## src/rtl/tipi_xfer_ctrl.sv

```systemverilog
// tipi_xfer_ctrl: TIPI byte-channel sequencer between the TI bus and the RPi.
// Optional PUSH/PULL watchdog: define TIPI_TIMEOUT_EN.
module tipi_xfer_ctrl #(
   parameter int unsigned SYNC_STAGES    = 2,
   parameter logic [7:0]  RESET_CODE     = 8'hF1,
   parameter int unsigned TIMEOUT_CYCLES = 50_000_000
) (
   input  logic        clk,
   input  logic        rst,
   input  logic [15:0] ti_a,
   input  logic [7:0]  ti_data,
   input  logic        ti_memen,
   input  logic        ti_we,
   input  logic        ti_reset,
   output logic [7:0]  out_data,
   output logic        out_valid,
   input  logic        out_ready,
   input  logic [7:0]  in_data,
   input  logic        in_valid,
   output logic        in_ready,
   output logic [7:0]  rpi_rd,
   output logic [7:0]  rpi_rc,
   output logic        busy,
   output logic        timeout_err
);

   localparam logic [1:0] S_IDLE = 2'd0;
   localparam logic [1:0] S_PUSH = 2'd1;
   localparam logic [1:0] S_PULL = 2'd2;
   localparam logic [1:0] S_ACK  = 2'd3;

   localparam logic [15:0] A_TD = 16'h5fff;
   localparam logic [15:0] A_TC = 16'h5ffd;

   logic [SYNC_STAGES-1:0] we_sync;
   logic [SYNC_STAGES-1:0] memen_sync;
   logic [SYNC_STAGES-1:0] tirst_sync;
   logic                   we_last;
   logic [15:0]            a_q;
   logic [7:0]             d_q;

   logic we_s;
   logic memen_s;
   logic tirst_s;
   logic clr;
   logic wr_ev;
   logic wr_td;
   logic wr_tc;

   logic [1:0] state;
   logic [7:0] td;
   logic [7:0] tc;
   logic [7:0] cmd;
   logic       tc_new;
   logic       abort;
   logic       tmo_hit;

   // Synchronisers idle high so a released bus never looks like a strobe.
   always_ff @(posedge clk) begin
      if (rst) begin
         we_sync    <= '1;
         memen_sync <= '1;
         tirst_sync <= '1;
         we_last    <= 1'b1;
         a_q        <= '0;
         d_q        <= '0;
      end else begin
         we_sync    <= {we_sync[SYNC_STAGES-2:0], ti_we};
         memen_sync <= {memen_sync[SYNC_STAGES-2:0], ti_memen};
         tirst_sync <= {tirst_sync[SYNC_STAGES-2:0], ti_reset};
         we_last    <= we_s;
         a_q        <= ti_a;
         d_q        <= ti_data;
      end
   end

   assign we_s    = we_sync[SYNC_STAGES-1];
   assign memen_s = memen_sync[SYNC_STAGES-1];
   assign tirst_s = tirst_sync[SYNC_STAGES-1];
   assign clr     = rst | ~tirst_s;

   assign wr_ev = we_last & ~we_s & ~memen_s;
   assign wr_td = wr_ev & (a_q == A_TD);
   assign wr_tc = wr_ev & (a_q == A_TC);

   assign abort = tc_new & (tc == RESET_CODE);

`ifdef TIPI_TIMEOUT_EN
   logic [31:0] tmo_cnt;

   always_ff @(posedge clk) begin
      if (clr) begin
         tmo_cnt <= '0;
      end else if (state == S_PUSH || state == S_PULL) begin
         tmo_cnt <= tmo_cnt + 32'd1;
      end else begin
         tmo_cnt <= '0;
      end
   end

   assign tmo_hit = (tmo_cnt == TIMEOUT_CYCLES - 32'd1);
`else
   assign tmo_hit = 1'b0;
`endif

   always_ff @(posedge clk) begin
      if (clr) begin
         state       <= S_IDLE;
         td          <= '0;
         tc          <= '0;
         cmd         <= '0;
         tc_new      <= 1'b0;
         out_data    <= '0;
         out_valid   <= 1'b0;
         in_ready    <= 1'b0;
         rpi_rd      <= '0;
         rpi_rc      <= '0;
         busy        <= 1'b0;
         timeout_err <= 1'b0;
      end else begin
         unique case (state)
            S_IDLE: begin
               if (tc_new) begin
                  tc_new <= 1'b0;
                  cmd    <= tc;
                  if (tc == RESET_CODE) begin
                     rpi_rc <= RESET_CODE;
                     rpi_rd <= '0;
                  end else if (tc != rpi_rc) begin
                     busy <= 1'b1;
                     if (!tc[0]) begin
                        out_data  <= td;
                        out_valid <= 1'b1;
                        state     <= S_PUSH;
                     end else begin
                        in_ready <= 1'b1;
                        state    <= S_PULL;
                     end
                  end
               end
            end
            S_PUSH, S_PULL: begin
               if (abort) begin
                  out_valid <= 1'b0;
                  in_ready  <= 1'b0;
                  tc_new    <= 1'b0;
                  rpi_rc    <= RESET_CODE;
                  rpi_rd    <= '0;
                  busy      <= 1'b0;
                  state     <= S_IDLE;
               end else if (out_valid && out_ready) begin
                  out_valid <= 1'b0;
                  state     <= S_ACK;
               end else if (in_ready && in_valid) begin
                  in_ready <= 1'b0;
                  rpi_rd   <= in_data;
                  state    <= S_ACK;
               end else if (tmo_hit) begin
                  out_valid   <= 1'b0;
                  in_ready    <= 1'b0;
                  timeout_err <= 1'b1;
                  busy        <= 1'b0;
                  state       <= S_IDLE;
               end
            end
            S_ACK: begin
               rpi_rc <= cmd;
               busy   <= 1'b0;
               state  <= S_IDLE;
            end
         endcase

         // A new write always wins over the FSM consuming the previous one.
         if (wr_td) begin
            td <= d_q;
         end
         if (wr_tc) begin
            tc          <= d_q;
            tc_new      <= 1'b1;
            timeout_err <= 1'b0;
         end
      end
   end

endmodule

```

## config.mk

```make
export PLATFORM = asap7
export DESIGN_NAME = tipi_xfer_ctrl
export DESIGN_NICKNAME = d
export VERILOG_FILES = /design/src/rtl/tipi_xfer_ctrl.sv
export SDC_FILE = /design/constraint.sdc
export NUM_CORES = 1
export LEC_CHECK = 0
export BUFFER_PORTS_ARGS = -buffer_cell BUFx2_ASAP7_75t_R
export CORE_ASPECT_RATIO = 0.9
export CORE_MARGIN = 1.2
export CORE_UTILIZATION = 45
export CORNER = TC
export CTS_CLUSTER_DIAMETER = 50
export DETAILED_ROUTE_END_ITERATION = 12
export PLACE_DENSITY = 0.72
export SETUP_SLACK_MARGIN = 50.0
export SKIP_CTS_REPAIR_TIMING = 1
export SYNTH_ARGS = -nofsm -noshare
export SYNTH_HDL_FRONTEND = slang
export SYNTH_SLANG_ARGS = --single-unit
export TNS_END_PERCENT = 10
```

## constraint.sdc

```tcl
# times in ps, capacitances in fF
create_clock -name clk -period 320 [get_ports clk]
set_input_delay 48 -clock clk [delete_from_list [all_inputs] [get_ports clk]]
set_output_delay 48 -clock clk [all_outputs]
set_load 0.5 [all_outputs]
```

## asap7_excerpts/config.mk

```make
# Some lines of asap7/config.mk
# A value set with ?= is a default, which the design's own settings replace.
export DONT_USE_CELLS          = *x1p*_ASAP7* *xp*_ASAP7*
export DONT_USE_CELLS          += SDF* ICG*
export IO_PLACER_H             ?= M4
export IO_PLACER_V             ?= M5
export MIN_ROUTING_LAYER       ?= M2
export MIN_CLK_ROUTING_LAYER   ?= M4
export MAX_ROUTING_LAYER       ?= M7
```

## asap7_excerpts/tech.lef

```lef
# Some lines of asap7/lef/asap7_tech_1x_201209.lef
LAYER M1
  TYPE ROUTING ;
  DIRECTION VERTICAL ;
  PITCH 0.036 ;
  WIDTH 0.018 ;
END M1
LAYER M2
  TYPE ROUTING ;
  DIRECTION HORIZONTAL ;
  WIDTH 0.018 ;
  PITCH 0.045 0.036 ;
END M2
LAYER M3
  TYPE ROUTING ;
  DIRECTION VERTICAL ;
  PITCH 0.036 ;
  WIDTH 0.018 ;
END M3
LAYER M4
  TYPE ROUTING ;
  DIRECTION HORIZONTAL ;
  PITCH 0.048 ;
  WIDTH 0.024 ;
END M4
LAYER M5
  TYPE ROUTING ;
  DIRECTION VERTICAL ;
  PITCH 0.048 ;
  WIDTH 0.024 ;
END M5
LAYER M6
  TYPE ROUTING ;
  DIRECTION HORIZONTAL ;
  PITCH 0.064 ;
  WIDTH 0.032 ;
END M6
LAYER M7
  TYPE ROUTING ;
  DIRECTION VERTICAL ;
  PITCH 0.064 ;
  WIDTH 0.032 ;
  TYPE ROUTING ;
  DIRECTION VERTICAL ;
END M7
# Some lines of asap7/lef/asap7sc7p5t_28_R_1x_220121a.lef
SITE asap7sc7p5t
  CLASS CORE ;
  SIZE 0.054 BY 0.270 ;
END asap7sc7p5t
```

## asap7_excerpts/setRC.tcl

```tcl
# Some lines of asap7/setRC.tcl
# Resistance in kohm and capacitance in fF, per um of wire. Final timing uses extracted values instead.
set_layer_rc -layer M2 -resistance 4.62311E-02 -capacitance 1.84542E-01
set_layer_rc -layer M3 -resistance 3.63251E-02 -capacitance 1.53955E-01
set_layer_rc -layer M4 -resistance 2.03083E-02 -capacitance 1.89434E-01
set_layer_rc -layer M5 -resistance 1.93005E-02 -capacitance 1.71593E-01
set_layer_rc -layer M6 -resistance 1.18619E-02 -capacitance 1.76146E-01
set_layer_rc -layer M7 -resistance 1.25311E-02 -capacitance 1.47030E-01
set_wire_rc -signal -resistance 3.23151E-02 -capacitance 1.73323E-01
set_wire_rc -clock -resistance 5.13971E-02 -capacitance 1.44549E-01
```

## asap7_excerpts/cells.lib

```liberty
/* Parts of the Liberty data used for synthesis and timing (excerpt, values as in the source).
   Cells: for some kinds of gate, the type with the most total area after synthesis of run 1. It
   also covers part of the worst setup path after synthesis of run 1. Some of that path's arcs have
   their delay table, in full. Where several tables fit an arc's edges, the slowest sets its delay;
   tables that set no delay on this path are left out. Further tables are examples, with their first
   few index points only. All files have the units and conditions of the first. Everything else is
   left out. */
/* asap7/lib/NLDM/asap7sc7p5t_OA_RVT_TT_nldm_211120.lib.gz */
library (asap7sc7p5t_OA_RVT_TT_nldm_211120) {
  delay_model : table_lookup;
  capacitive_load_unit (1,ff);
  leakage_power_unit : "1pW";
  time_unit : "1ps";
  voltage_unit : "1V";
  nom_temperature : 25;
  nom_voltage : 0.7;
  operating_conditions (PVT_0P7V_25C) {
    process : 1;
    temperature : 25;
    voltage : 0.7;
  }
  lu_table_template (delay_template_7x7_x1) {
    variable_1 : input_net_transition;
    variable_2 : total_output_net_capacitance;
  }
  power_lut_template (power_template_7x7_x1) {
    variable_1 : input_transition_time;
    variable_2 : total_output_net_capacitance;
  }
  cell (OA211x2_ASAP7_75t_R) {
    area : 0.11664;
    leakage_power () {
      value : 158.446;
    }
    pin (Y) {
      direction : output;
      function : "(A1 * B * C) + (A2 * B * C)";
      timing () {
        related_pin : "B";
        timing_sense : positive_unate;
        timing_type : combinational;
        when : "(A1 * !A2 * C)";
        cell_rise (delay_template_7x7_x1) {
          index_1 ("5, 10, 20, 40, 80, 160, 320");
          index_2 ("1.44, 2.88, 5.76, 11.52, 23.04, 46.08, 92.16");
          values ( \
            "26.8818, 31.0281, 37.9467, 50.1632, 73.3095, 118.95, 209.947", \
            "28.1596, 32.3016, 39.224, 51.4423, 74.5994, 120.24, 211.237", \
            "30.5514, 34.6914, 41.607, 53.8302, 76.9886, 122.632, 213.629", \
            "35.2752, 39.3389, 46.2939, 58.5393, 81.6918, 127.335, 218.341", \
            "41.9264, 46.1961, 53.2508, 65.6439, 88.9359, 134.556, 225.561", \
            "51.2386, 55.7007, 62.8966, 75.3575, 98.6888, 144.629, 235.633", \
            "61.6495, 66.6284, 74.2375, 86.9493, 110.284, 155.894, 247.075" \
          );
        }
      }
      internal_power () {
        related_pin : "C";
        when : "(!A1 * A2 * B)";
        rise_power (power_template_7x7_x1) {
          index_1 ("5, 10");
          index_2 ("1.44, 2.88, 5.76");
          values ( \
            "0.182451, 0.188444, 0.196101", \
            "0.18054, 0.186668, 0.194851" \
          );
        }
      }
    }
    pin (A1) {
      direction : input;
      capacitance : 0.488092;
    }
    pin (A2) {
      direction : input;
      capacitance : 0.516908;
    }
    pin (B) {
      direction : input;
      capacitance : 0.393812;
    }
    pin (C) {
      direction : input;
      capacitance : 0.404454;
    }
  }
}
/* asap7/lib/NLDM/asap7sc7p5t_SEQ_RVT_TT_nldm_220123.lib */
library (asap7sc7p5t_SEQ_RVT_TT_nldm_220123) {
  lu_table_template (delay_template_7x7) {
    variable_1 : input_net_transition;
    variable_2 : total_output_net_capacitance;
  }
  power_lut_template (passive_power_template_7x1) {
    variable_1 : input_transition_time;
  }
  cell (DFFHQNx1_ASAP7_75t_R) {
    area : 0.2916;
    leakage_power () {
      value : 229.737;
    }
    pin (QN) {
      direction : output;
      function : "IQN";
      timing () {
        related_pin : "CLK";
        timing_sense : non_unate;
        timing_type : rising_edge;
        cell_fall (delay_template_7x7) {
          index_1 ("5, 10, 20, 40, 80, 160, 320");
          index_2 ("0.72, 1.44, 2.88, 5.76, 11.52, 23.04, 46.08");
          values ( \
            "45.3965, 50.6291, 58.9449, 71.3712, 92.0028, 130.155, 205.035", \
            "47.1353, 52.3665, 60.6831, 73.1098, 93.7363, 131.906, 206.78", \
            "50.4067, 55.6394, 63.9543, 76.3841, 97.0178, 135.181, 210.049", \
            "56.0443, 61.2689, 69.5821, 82.014, 102.663, 140.816, 215.688", \
            "63.7522, 69.0054, 77.3232, 89.7627, 110.403, 148.556, 223.446", \
            "74.2208, 79.4393, 87.7537, 100.194, 120.85, 159.017, 233.905", \
            "88.24, 93.4425, 101.744, 114.199, 134.848, 173.039, 247.907" \
          );
        }
      }
    }
    pin (CLK) {
      direction : input;
      capacitance : 0.474736;
      internal_power () {
        when : "(!D * !QN)";
        fall_power (passive_power_template_7x1) {
          index_1 ("5, 10, 20");
          values ( \
            "0.573837, 0.570405, 0.564506" \
          );
        }
      }
    }
    pin (D) {
      direction : input;
      capacitance : 0.558822;
    }
    ff (IQN,IQNN) {
      clocked_on : "CLK";
      next_state : "!D";
    }
  }
}
/* asap7/lib/NLDM/asap7sc7p5t_SIMPLE_RVT_TT_nldm_211120.lib.gz */
library (asap7sc7p5t_SIMPLE_RVT_TT_nldm_211120) {
  lu_table_template (delay_template_7x7_x1) {
    variable_1 : input_net_transition;
    variable_2 : total_output_net_capacitance;
  }
  cell (NAND2x1_ASAP7_75t_R) {
    area : 0.08748;
    leakage_power () {
      value : 91.2355;
    }
    pin (Y) {
      direction : output;
      function : "(!A) + (!B)";
    }
    pin (A) {
      direction : input;
      capacitance : 0.990183;
    }
    pin (B) {
      direction : input;
      capacitance : 0.990331;
    }
  }
  cell (OR4x1_ASAP7_75t_R) {
    area : 0.10206;
    pin (Y) {
      direction : output;
      function : "(A) + (B) + (C) + (D)";
      timing () {
        related_pin : "C";
        timing_sense : positive_unate;
        timing_type : combinational;
        cell_fall (delay_template_7x7_x1) {
          index_1 ("5, 10, 20, 40, 80, 160, 320");
          index_2 ("0.72, 1.44, 2.88, 5.76, 11.52, 23.04, 46.08");
          values ( \
            "35.9731, 40.037, 46.6531, 57.6871, 77.3839, 115.103, 189.812", \
            "37.0221, 41.0928, 47.6996, 58.7343, 78.4318, 116.153, 190.878", \
            "39.0437, 43.1296, 49.7185, 60.7637, 80.4681, 118.192, 192.902", \
            "42.902, 46.9748, 53.553, 64.5761, 84.3151, 121.999, 196.723", \
            "48.9047, 53.1594, 59.9944, 71.2785, 91.1183, 128.847, 203.599", \
            "57.799, 62.252, 69.3914, 80.9664, 101.113, 139.253, 214.079", \
            "72.4638, 77.395, 85.0351, 97.0847, 117.632, 155.857, 231.049" \
          );
        }
      }
    }
    pin (A) {
      direction : input;
      capacitance : 0.596175;
    }
    pin (B) {
      direction : input;
      capacitance : 0.551855;
    }
    pin (C) {
      direction : input;
      capacitance : 0.547777;
    }
    pin (D) {
      direction : input;
      capacitance : 0.567232;
    }
  }
}
```

---- Word-level counts from Yosys, hierarchy flattened ----
Cells that the tools add are included.
storage, ports and cells
  output and inout bits ................... 28
  register bits ........................... 85
  input bits .............................. 39
cells by class
  reductions and logical operators ........ 15
  bitwise operators ....................... 11
  eq/ne operators ......................... 19
  mux-type cells .......................... 40
operator list
  operator                                                number
  2-to-1 mux 8 bit                                        8
  equality test 16 x 15 -> 1 bit (second input constant)  2
  case mux 8 bit (3 select lines)                         1
  2-to-1 mux 1 bit                                        18
  case mux 8 bit (2 select lines)                         1
  2-to-1 mux 2 bit                                        7
  inequality test 2 bit (second input constant)           7
  inequality test 3 bit (second input constant)           4
  AND reduction 5 bit                                     2
  equality test 8 bit (second input constant)             1
  inequality test 8 bit                                   1
  AND reduction 4 bit                                     2
  AND reduction 7 bit                                     1
  case mux 1 bit (2 select lines)                         3
  case mux 2 bit (3 select lines)                         1
  AND reduction 6 bit                                     1
  bitwise AND 1 bit                                       5
  inverter 1 bit                                          5
  equality test 2 bit (second input constant)             2
  inequality test 4 bit (second input constant)           1
  AND reduction 2 bit                                     2
  case mux 1 bit (3 select lines)                         1
  AND reduction 3 bit                                     1
  nonzero test 3 bit                                      1
  6 further kinds                                         7

---- Logic depth before layout (Yosys ltp) ----
Gate-level depths: netlist of run 1.
  depth in word-level cells ............... 6
  gate-level depth with buffers ........... 8

---- Worst setup path after synthesis of run 1 ----
OpenSTA, ideal clock, no wires.
  path type ............................... register to register
  from .................................... register a_q[14]
  to ...................................... register tc[0]
  data required time ...................... 299.9 ps
  data arrival time ....................... 252.6 ps
  stages on the path, launching flop included .. 8
  library setup time ...................... 20.1 ps
  clock period less this slack ............ 272.7 ps
  buffers on the path ..................... 2
  path slack .............................. 47.3 ps
  path through ............................ DFFHQNx1 > OR4x1 > OR5x1 > OR4x1 > BUFx6f > BUFx12f > NAND2x1 > OA211x2
on the way
  cells in the longest elaborated chain, start to end .. 2
ends and longest elaborated chain
  what                            line  RTL
  start: declaration              39    logic [15:0] a_q;
  start signal: assignment        72    a_q <= ti_a;
  equality test 16 x 15 -> 1 bit  84    assign wr_tc = wr_ev & (a_q == A_TC);
  bitwise AND 1 bit               84
  end signal: assignment          178   tc <= d_q;
  end: declaration                52    logic [7:0] tc;
Every way passes these cells.
A chain may end at the register's enable or synchronous reset.

---- Worst setup path after layout of run 1 ----
  from .................................... register tc[6]
  to ...................................... register busy
on the way
  cells in the longest elaborated chain, start to end .. 4
ends and longest elaborated chain
  what                             line     RTL
  equality test 8 bit              86, 126
  bitwise AND 1 bit                86       assign abort = tc_new & (tc == RESET_CODE);
  inequality test 2 bit (no line)  n/a
  AND reduction 4 bit (no line) *  n/a
  end signal: assignment           118      busy <= 1'b0;
  end signal: assignment           130      busy <= 1'b1;
  end signal: assignment           149      busy <= 1'b0;
  end: declaration                 23       output logic busy,
Mark *: on every way between the ends. The rest lies on a longest branch, timed or not.

---- The excerpt's cells in the synthesized netlist of run 1 ----
instances and area
  cell              number  total area (sq um)
  DFFHQNx1          85      24.786
  OA211x2           32      3.732
  NAND2x1           41      3.587
  OR4x1             5       0.510
  other types (25)  203     17.613
  all cells         366     50.228

---- Cell delays on the worst setup path before layout of run 1 ----
OpenSTA, ideal clock, no wires.
launch
  path type ............................... register to register
  launch clock arrival .................... 0.0 ps
arcs
  cell      arc      edge in and out  input slew (ps)  fanout  output load (fF)  arc delay (ps)
  DFFHQNx1  CLK->QN  rise->fall       0.0              1       0.57              42.5
  OR4x1     D->Y     fall->fall       17.4             1       0.51              37.9
  OR5x1     E->Y     fall->fall       12.5             2       1.10              49.4
  OR4x1     C->Y     fall->fall       19.0             1       1.20              41.6
  BUFx6f    A->Y     fall->fall       17.5             8       9.27              24.9
  BUFx12f   A->Y     fall->fall       15.3             10      6.24              20.2
  NAND2x1   B->Y     fall->rise       8.9              1       0.39              8.4
  OA211x2   B->Y     rise->rise       19.0             1       0.56              27.8
end of the path
  data arrival time ....................... 252.6 ps
  data required time ...................... 299.9 ps
  path slack .............................. 47.3 ps

==> results.md, run 1 <==
- WL/cell: approximately 1.6 um
- Drt first pass iters: 4
- Top-count cell post-synth: DFFHQNx1
- Hpwl dp: 607 um
- Via count: ~3,200
- FF/Latch Area: between 20 and 25 um^2
- Max-slew violations: 0
- IO Port Bufs: 65
- M4 GRT Util: under 10%
- M4 wire length: 83 um
- Area of the multi-input gates: between 20 and 25 um^2
- Share of layout cells above drive strength 1: around half
- CP Class: flip-flop to flip-flop
- #FFs+latches synth: 85
- Share of the yosys chip area belonging to registers: around 49%
- Leakage power: around 0.06 uW
- Post-route setup TNS: 0 ps
- I/O pins: 67
- Die H: 12.4 um
- FP Rows: 36
- Pin count of the biggest net entering global routing: 48
- Max-Cap Viols: 0
- Peak VDD IR: approximately 5.0 mV
- Gpl congestion: between 0.5 and 0.6
- Hold crit path type: primary input to flip-flop
- Synth Instances: around 370
- Mapped Avg Cell Area: 0.137 um^2
- Top cells by area, synth: DFFHQNx1 49%, OA211x2 7.4%, NAND2x1 7.1%
- GR Util M3: roughly 11%
- Post-Place Worst Slack: 40.8 ps
- GRT overflow: 0
- M3 Routed Length: approximately 400 um
- CORE AREA: ~110 um^2
- Crit path launch type: flip-flop
- Clock buffer count from CTS: 9
- GR peak layer: M2
- Die Wd: approximately 14 um
- Clock transition at the registers of the reported paths: 29 ps
- DRC violations left: 0
- Setup violations, final: 0
- Final #Nets: 501
- Post-synth top cells: 85 x DFFHQNx1, 58 x INVx1, 41 x NAND2x1
- RSZ-0062 raised after global routing: true
- Antenna Nets Post-Route: 0
- Crit share post-route: around 84%
- Leading area contributor after synthesis: DFFHQNx1
- XOR/XNOR share of the synthesized area: ~2.9%
- Adder and majority cell fraction of the synthesized area: 0%
- Worst-Margin Slew: 166 ps
- Filler cells: around 540
- Detail-routed via count per cell: 6.02
- Worst endpoint data arrival time: 333 ps
- TritonCTS Sinks: 85
- GRT Overall Usage: under 10%
- Ys async rst share: 0%
- Worst Reg-to-Reg Cells: 6
- Routing usage on M2: about an eighth
- Setup ws final: about 50 ps
- CTS root buf: BUFx4
- Synthesis Warnings: 1
- Starting DRT DRC Count: between 50 and 60
- Final Critical Period: around 270 ps
- Data required, critical path: 383 ps
- Fmax achieved: between 3000 and 4000 MHz
- Hold path cells: 2
- Largest family of logic cells by synthesized area: simple AND/OR/NAND/NOR gates
- Status: complete, no violations
- Netlist cell types: 29
- Post-layout util: a little under three fifths
- Die Area: 168 um^2
- Critical Path Sink Type: flip-flop
- Clk Latency, worst-skew pair: around 66 ps
- Final hold vios: 0
- Share of the synthesized area in the top cell type: 49.3%
- WL final: roughly 850 um
- Maximum fanout along the worst path: 10
- CTS H-tree depth: 3
- Antenna fix cells: 0
- Compound-Gate Fraction of Synth Area: approximately 17%
- Max-slew headroom: roughly half
- Post-Syn Area: ~50 um^2
- Vias in the first global route: approximately 3,000
- M2 WL: 328 um
- First-pass GRT wire length: around 1.3 mm
- Area grow syn2layout: 20.6%
- Simple-gate share of the synthesized area: 21.4%
- P per Cell Area: 8840 mW/mm^2
- TritonCTS clock tree: done
- Ys flop type: DFFHQNx1
- Clk_skew: about 5.0 ps
- Maximum buffer depth of the clock tree: 2
- Initial Util: 46.7%
- Syn_nets: a little over 400
[through the flow]
step | instances | power (uW) | hold WS (ps) | instance area [um^2]
4_1_cts | 506 | 532 | -3.99 | 57.8
2_1_floorplan | 366 | 345 | 45.7 | 50.2
6_report | 539 | 535 | 10.5 | 60.6
3_3_place_gp | 490 | 353 | 45.8 | 55.7
3_5_place_dp | 490 | 353 | 45.9 | 55.7
5_1_grt | 539 | 550 | 7.09 | 60.6
[cell usage in the layout (no fill, tap or decap), types with 4 or more instances in the layout]
master	n
BUFx3	12
OR4x1	5
OA211x2	32
NAND2x1	41
BUFx2	94
AND3x1	11
XNOR2x2	8
OR2x2	6
AND4x1	10
AO21x1	4
AOI211x1	6
DFFHQNx1	81
AND2x2	31
OA21x2	22
BUFx4	9
NOR2x1	6
INVx1	58
DFFHQNx2	4
[critical path, cell delays in order (launching register included)]
cell and delay (ps):
DFFHQNx1 58, OR4x1 39, OR5x1 58, BUFx3 36, AO21x1 26, AO32x1 30
AND2x2 20
[cell families after synthesis]
| family | after synthesis |
|---|---|
| compound gates | 71 |
| xor+xnor | 9 |
| buf+inv | 82 |
| flops | 85 |
| other cells | 1 |
| simple gates | 118 |
[cell type report]
type / count / area share, %
Sequential cell: 85 / 41.0
Multi-Input combinational cell: 198 / 34.0
Timing Repair Buffer: 109 / 13.8
Inverter: 58 / 4.19
Tap cell: 72 / 3.47
Clock inverter: 6 / 1.83
Clock buffer: 10 / 1.64
Tie cell: 1 / 0.0722
[sequential cells by signal (all words and copies together), names as in the netlist, 8 cells and up]
name	cells
a_q	16
cmd	8
d_q	8
out_data	8
rpi_rc	8
rpi_rd	8
tc	8
td	8
[routing by layer]
layer  vias up  share of wire (%)
M1        1384                  -
M2        1668                 39
M3         155                 48
M4          36                9.8
M5           0                3.4
M6           0                  0
M7           -                  0
[where the power goes]
part           switching (uW)  internal, uW  leakage [uW]
logic                    11.7          16.3        0.0392
registers                1.75           316        0.0190
clock network             122          67.6       0.00201
[worst paths after layout]
path                 start       endpoint  slack, ps
max reg2reg          tc[6]           busy         50
max                  tc[6]           busy         50
min reg2reg  memen_sync[0]  memen_sync[1]         45
min                    rst     we_sync[0]         11
(Power assumes the default switching activity.)
==> run 2, diff against run 1 <==
==> constraint.sdc (replaced) <==
# times in ps, capacitances in fF
create_clock -name clk -period 280 [get_ports clk]
set_input_delay 42 -clock clk [delete_from_list [all_inputs] [get_ports clk]]
set_output_delay 42 -clock clk [all_outputs]
set_load 0.5 [all_outputs]
==> results.md, run 2 (synthesized netlist as in run 1, its figures left out) <==
- Antenna Nets Post-Route: 0
- Max-Cap Viols: 0
- FF-to-FF End: out_data[6]
- Max reg flops: 16
- IO Port Bufs: 65
- Final #Nets: 510
- Placed cell count: around 490
- Worst endpoint data arrival time: roughly 320 ps
- Worst-Margin Slew: 146 ps
- Worst hold start: rst
- GRT overflow: 0
- First-pass GRT wire length: 1.34 mm
- Critical Path Sink Type: flip-flop
- WL/cell: around 1.6 um
- Hpwl dp: between 600 and 700 um
- Maximum buffer depth of the clock tree: 2
- Final hold vios: 0
- Clk_skew: 5.21 ps
- Crit share post-route: a little over nine tenths
- RSZ-0062 raised after global routing: true
- Max-slew violations: 0
- Post-layout util: between 50 and 60%
- Gpl congestion: about 0.54
- GRT Overall Usage: under 10%
- Biggest register: a_q
- Worst Reg-to-Reg Cells: 7
- FP Rows: 36
- TritonCTS Sinks: between 80 and 90
- Detail-routed via count per cell: between 6 and 7
- Commonest non-fill, non-tap cell in the layout: BUFx2
- CP Class: flip-flop to flip-flop
- Hold path cells: 2
- Post-Route Hold Slack: around 2.8 ps
- Clock transition at the registers of the reported paths: 30 ps
- Antenna fix cells: 0
- Most frequent cells in the layout: 93 x BUFx2, 85 x DFFHQNx1, 58 x INVx1
- Pin count of the biggest net entering global routing: 48
- Clock buffer count from CTS: 9
- Leakage power: roughly 0.063 uW
- WL final: 866 um
- Die Wd: 13.5 um
- Data required, critical path: ~340 ps
- Peak VDD IR: between 5 and 6 mV
- DRC violations left: 0
- Die H: roughly 12 um
- Hold crit path type: primary input to flip-flop
- Crit path launch type: flip-flop
- CORE AREA: 108 um^2
- TritonCTS clock tree: done
- Starting DRT DRC Count: 73
- Via count: around 3,300
- Post-route setup TNS: 0 ps
- Setup violations, final: 0
- Final Critical Period: approximately 260 ps
- Status: complete, no violations
- Vias in the first global route: 3,083
- Clk Latency, worst-skew pair: around 66 ps
- Maximum fanout along the worst path: 17
- Fmax achieved: approximately 3800 MHz
- CTS H-tree depth: 3
- Share of layout cells above drive strength 1: between 50% and 60%
- CTS root buf: BUFx4
- Max-slew headroom: between 50% and 60%
- P per Cell Area: between 10,000 and 15,000 mW/mm^2
- Die Area: between 150 and 200 um^2
- Worst Hold Path EP: we_sync[0]
- Non-Filler Instances: roughly 550
- R2R setup slack: ~17 ps
- Worst r2r src: tc[6]
- Area grow syn2layout: 23.7%
- I/O pins: 67
- Drt first pass iters: 2
- Initial Util: 46.7%
[run 2: changes by cell type in the layout (fill, tap and decap cells not counted), sizes merged]
cell	previous run	this run
INV	62	63
CKINVDC	2	1
AO221	1	2
BUF	119	127
[run 2: through the flow]
step                setup slack, ps  instance area, um^2  power [uW]
floorplan                      18.8                 50.8         394
global placement               18.1                 56.7         404
detailed placement             11.9                 56.7         405
CTS                            8.90                 59.0         648
global route                   10.5                 62.1         666
finish                         17.1                 62.1         650
[run 2: power breakdown]
part | leakage [uW] | switching [uW] | total [uW] | internal, uW
clock network | 0.00276 | 144 | 254 | 110
logic | 0.0419 | 13.4 | 32.9 | 19.4
registers | 0.0188 | 2.02 | 363 | 361
[run 2: metal layers]
metal / vias up / GRT usage (%) / share of wire [%] / wire [um]
M7: - / 0 / 0 / 0
M6: 0 / 0 / 0 / 0
M5: 0 / 2.25 / 3.6 / 31
M4: 34 / 3.31 / 9.2 / 80
M3: 163 / 11.6 / 48 / 415
M2: 1746 / 13.1 / 39 / 339
M1: 1406 / - / - / -
[run 2: area by class of cell]
| class | count | area, um^2 |
|---|---|---|
| fillers | 521 | 45.5 |
| tie cells | 1 | 0.0437 |
| clock buffers | 10 | 1.36 |
| multi-input cells | 199 | 21.0 |
| well taps | 72 | 2.10 |
| clock inverters | 6 | 0.948 |
| inverters | 58 | 2.54 |
| repair buffers | 117 | 9.35 |
| flip-flops and latches | 85 | 24.8 |
[run 2: worst max path at each step]
stage	start	to	slack, ps	cells past startpoint
global route	a_q[4]	td[3]	10	6
floorplan	a_q[2]	td[5]	19	7
finish	tc[6]	out_data[6]	17	7
detailed placement	tc[7]	rpi_rd[4]	12	6
global placement	tc[7]	rpi_rd[6]	18	6
CTS	tc[4]	rpi_rd[5]	9	6
[run 2: critical path: stages, from the launching register on]
cell      delay [ps]
DFFHQNx1          62
BUFx3             28
XNOR2x2           29
AND4x1            36
AO21x1            25
BUFx6f            26
NAND2x1           11
OA211x2           37
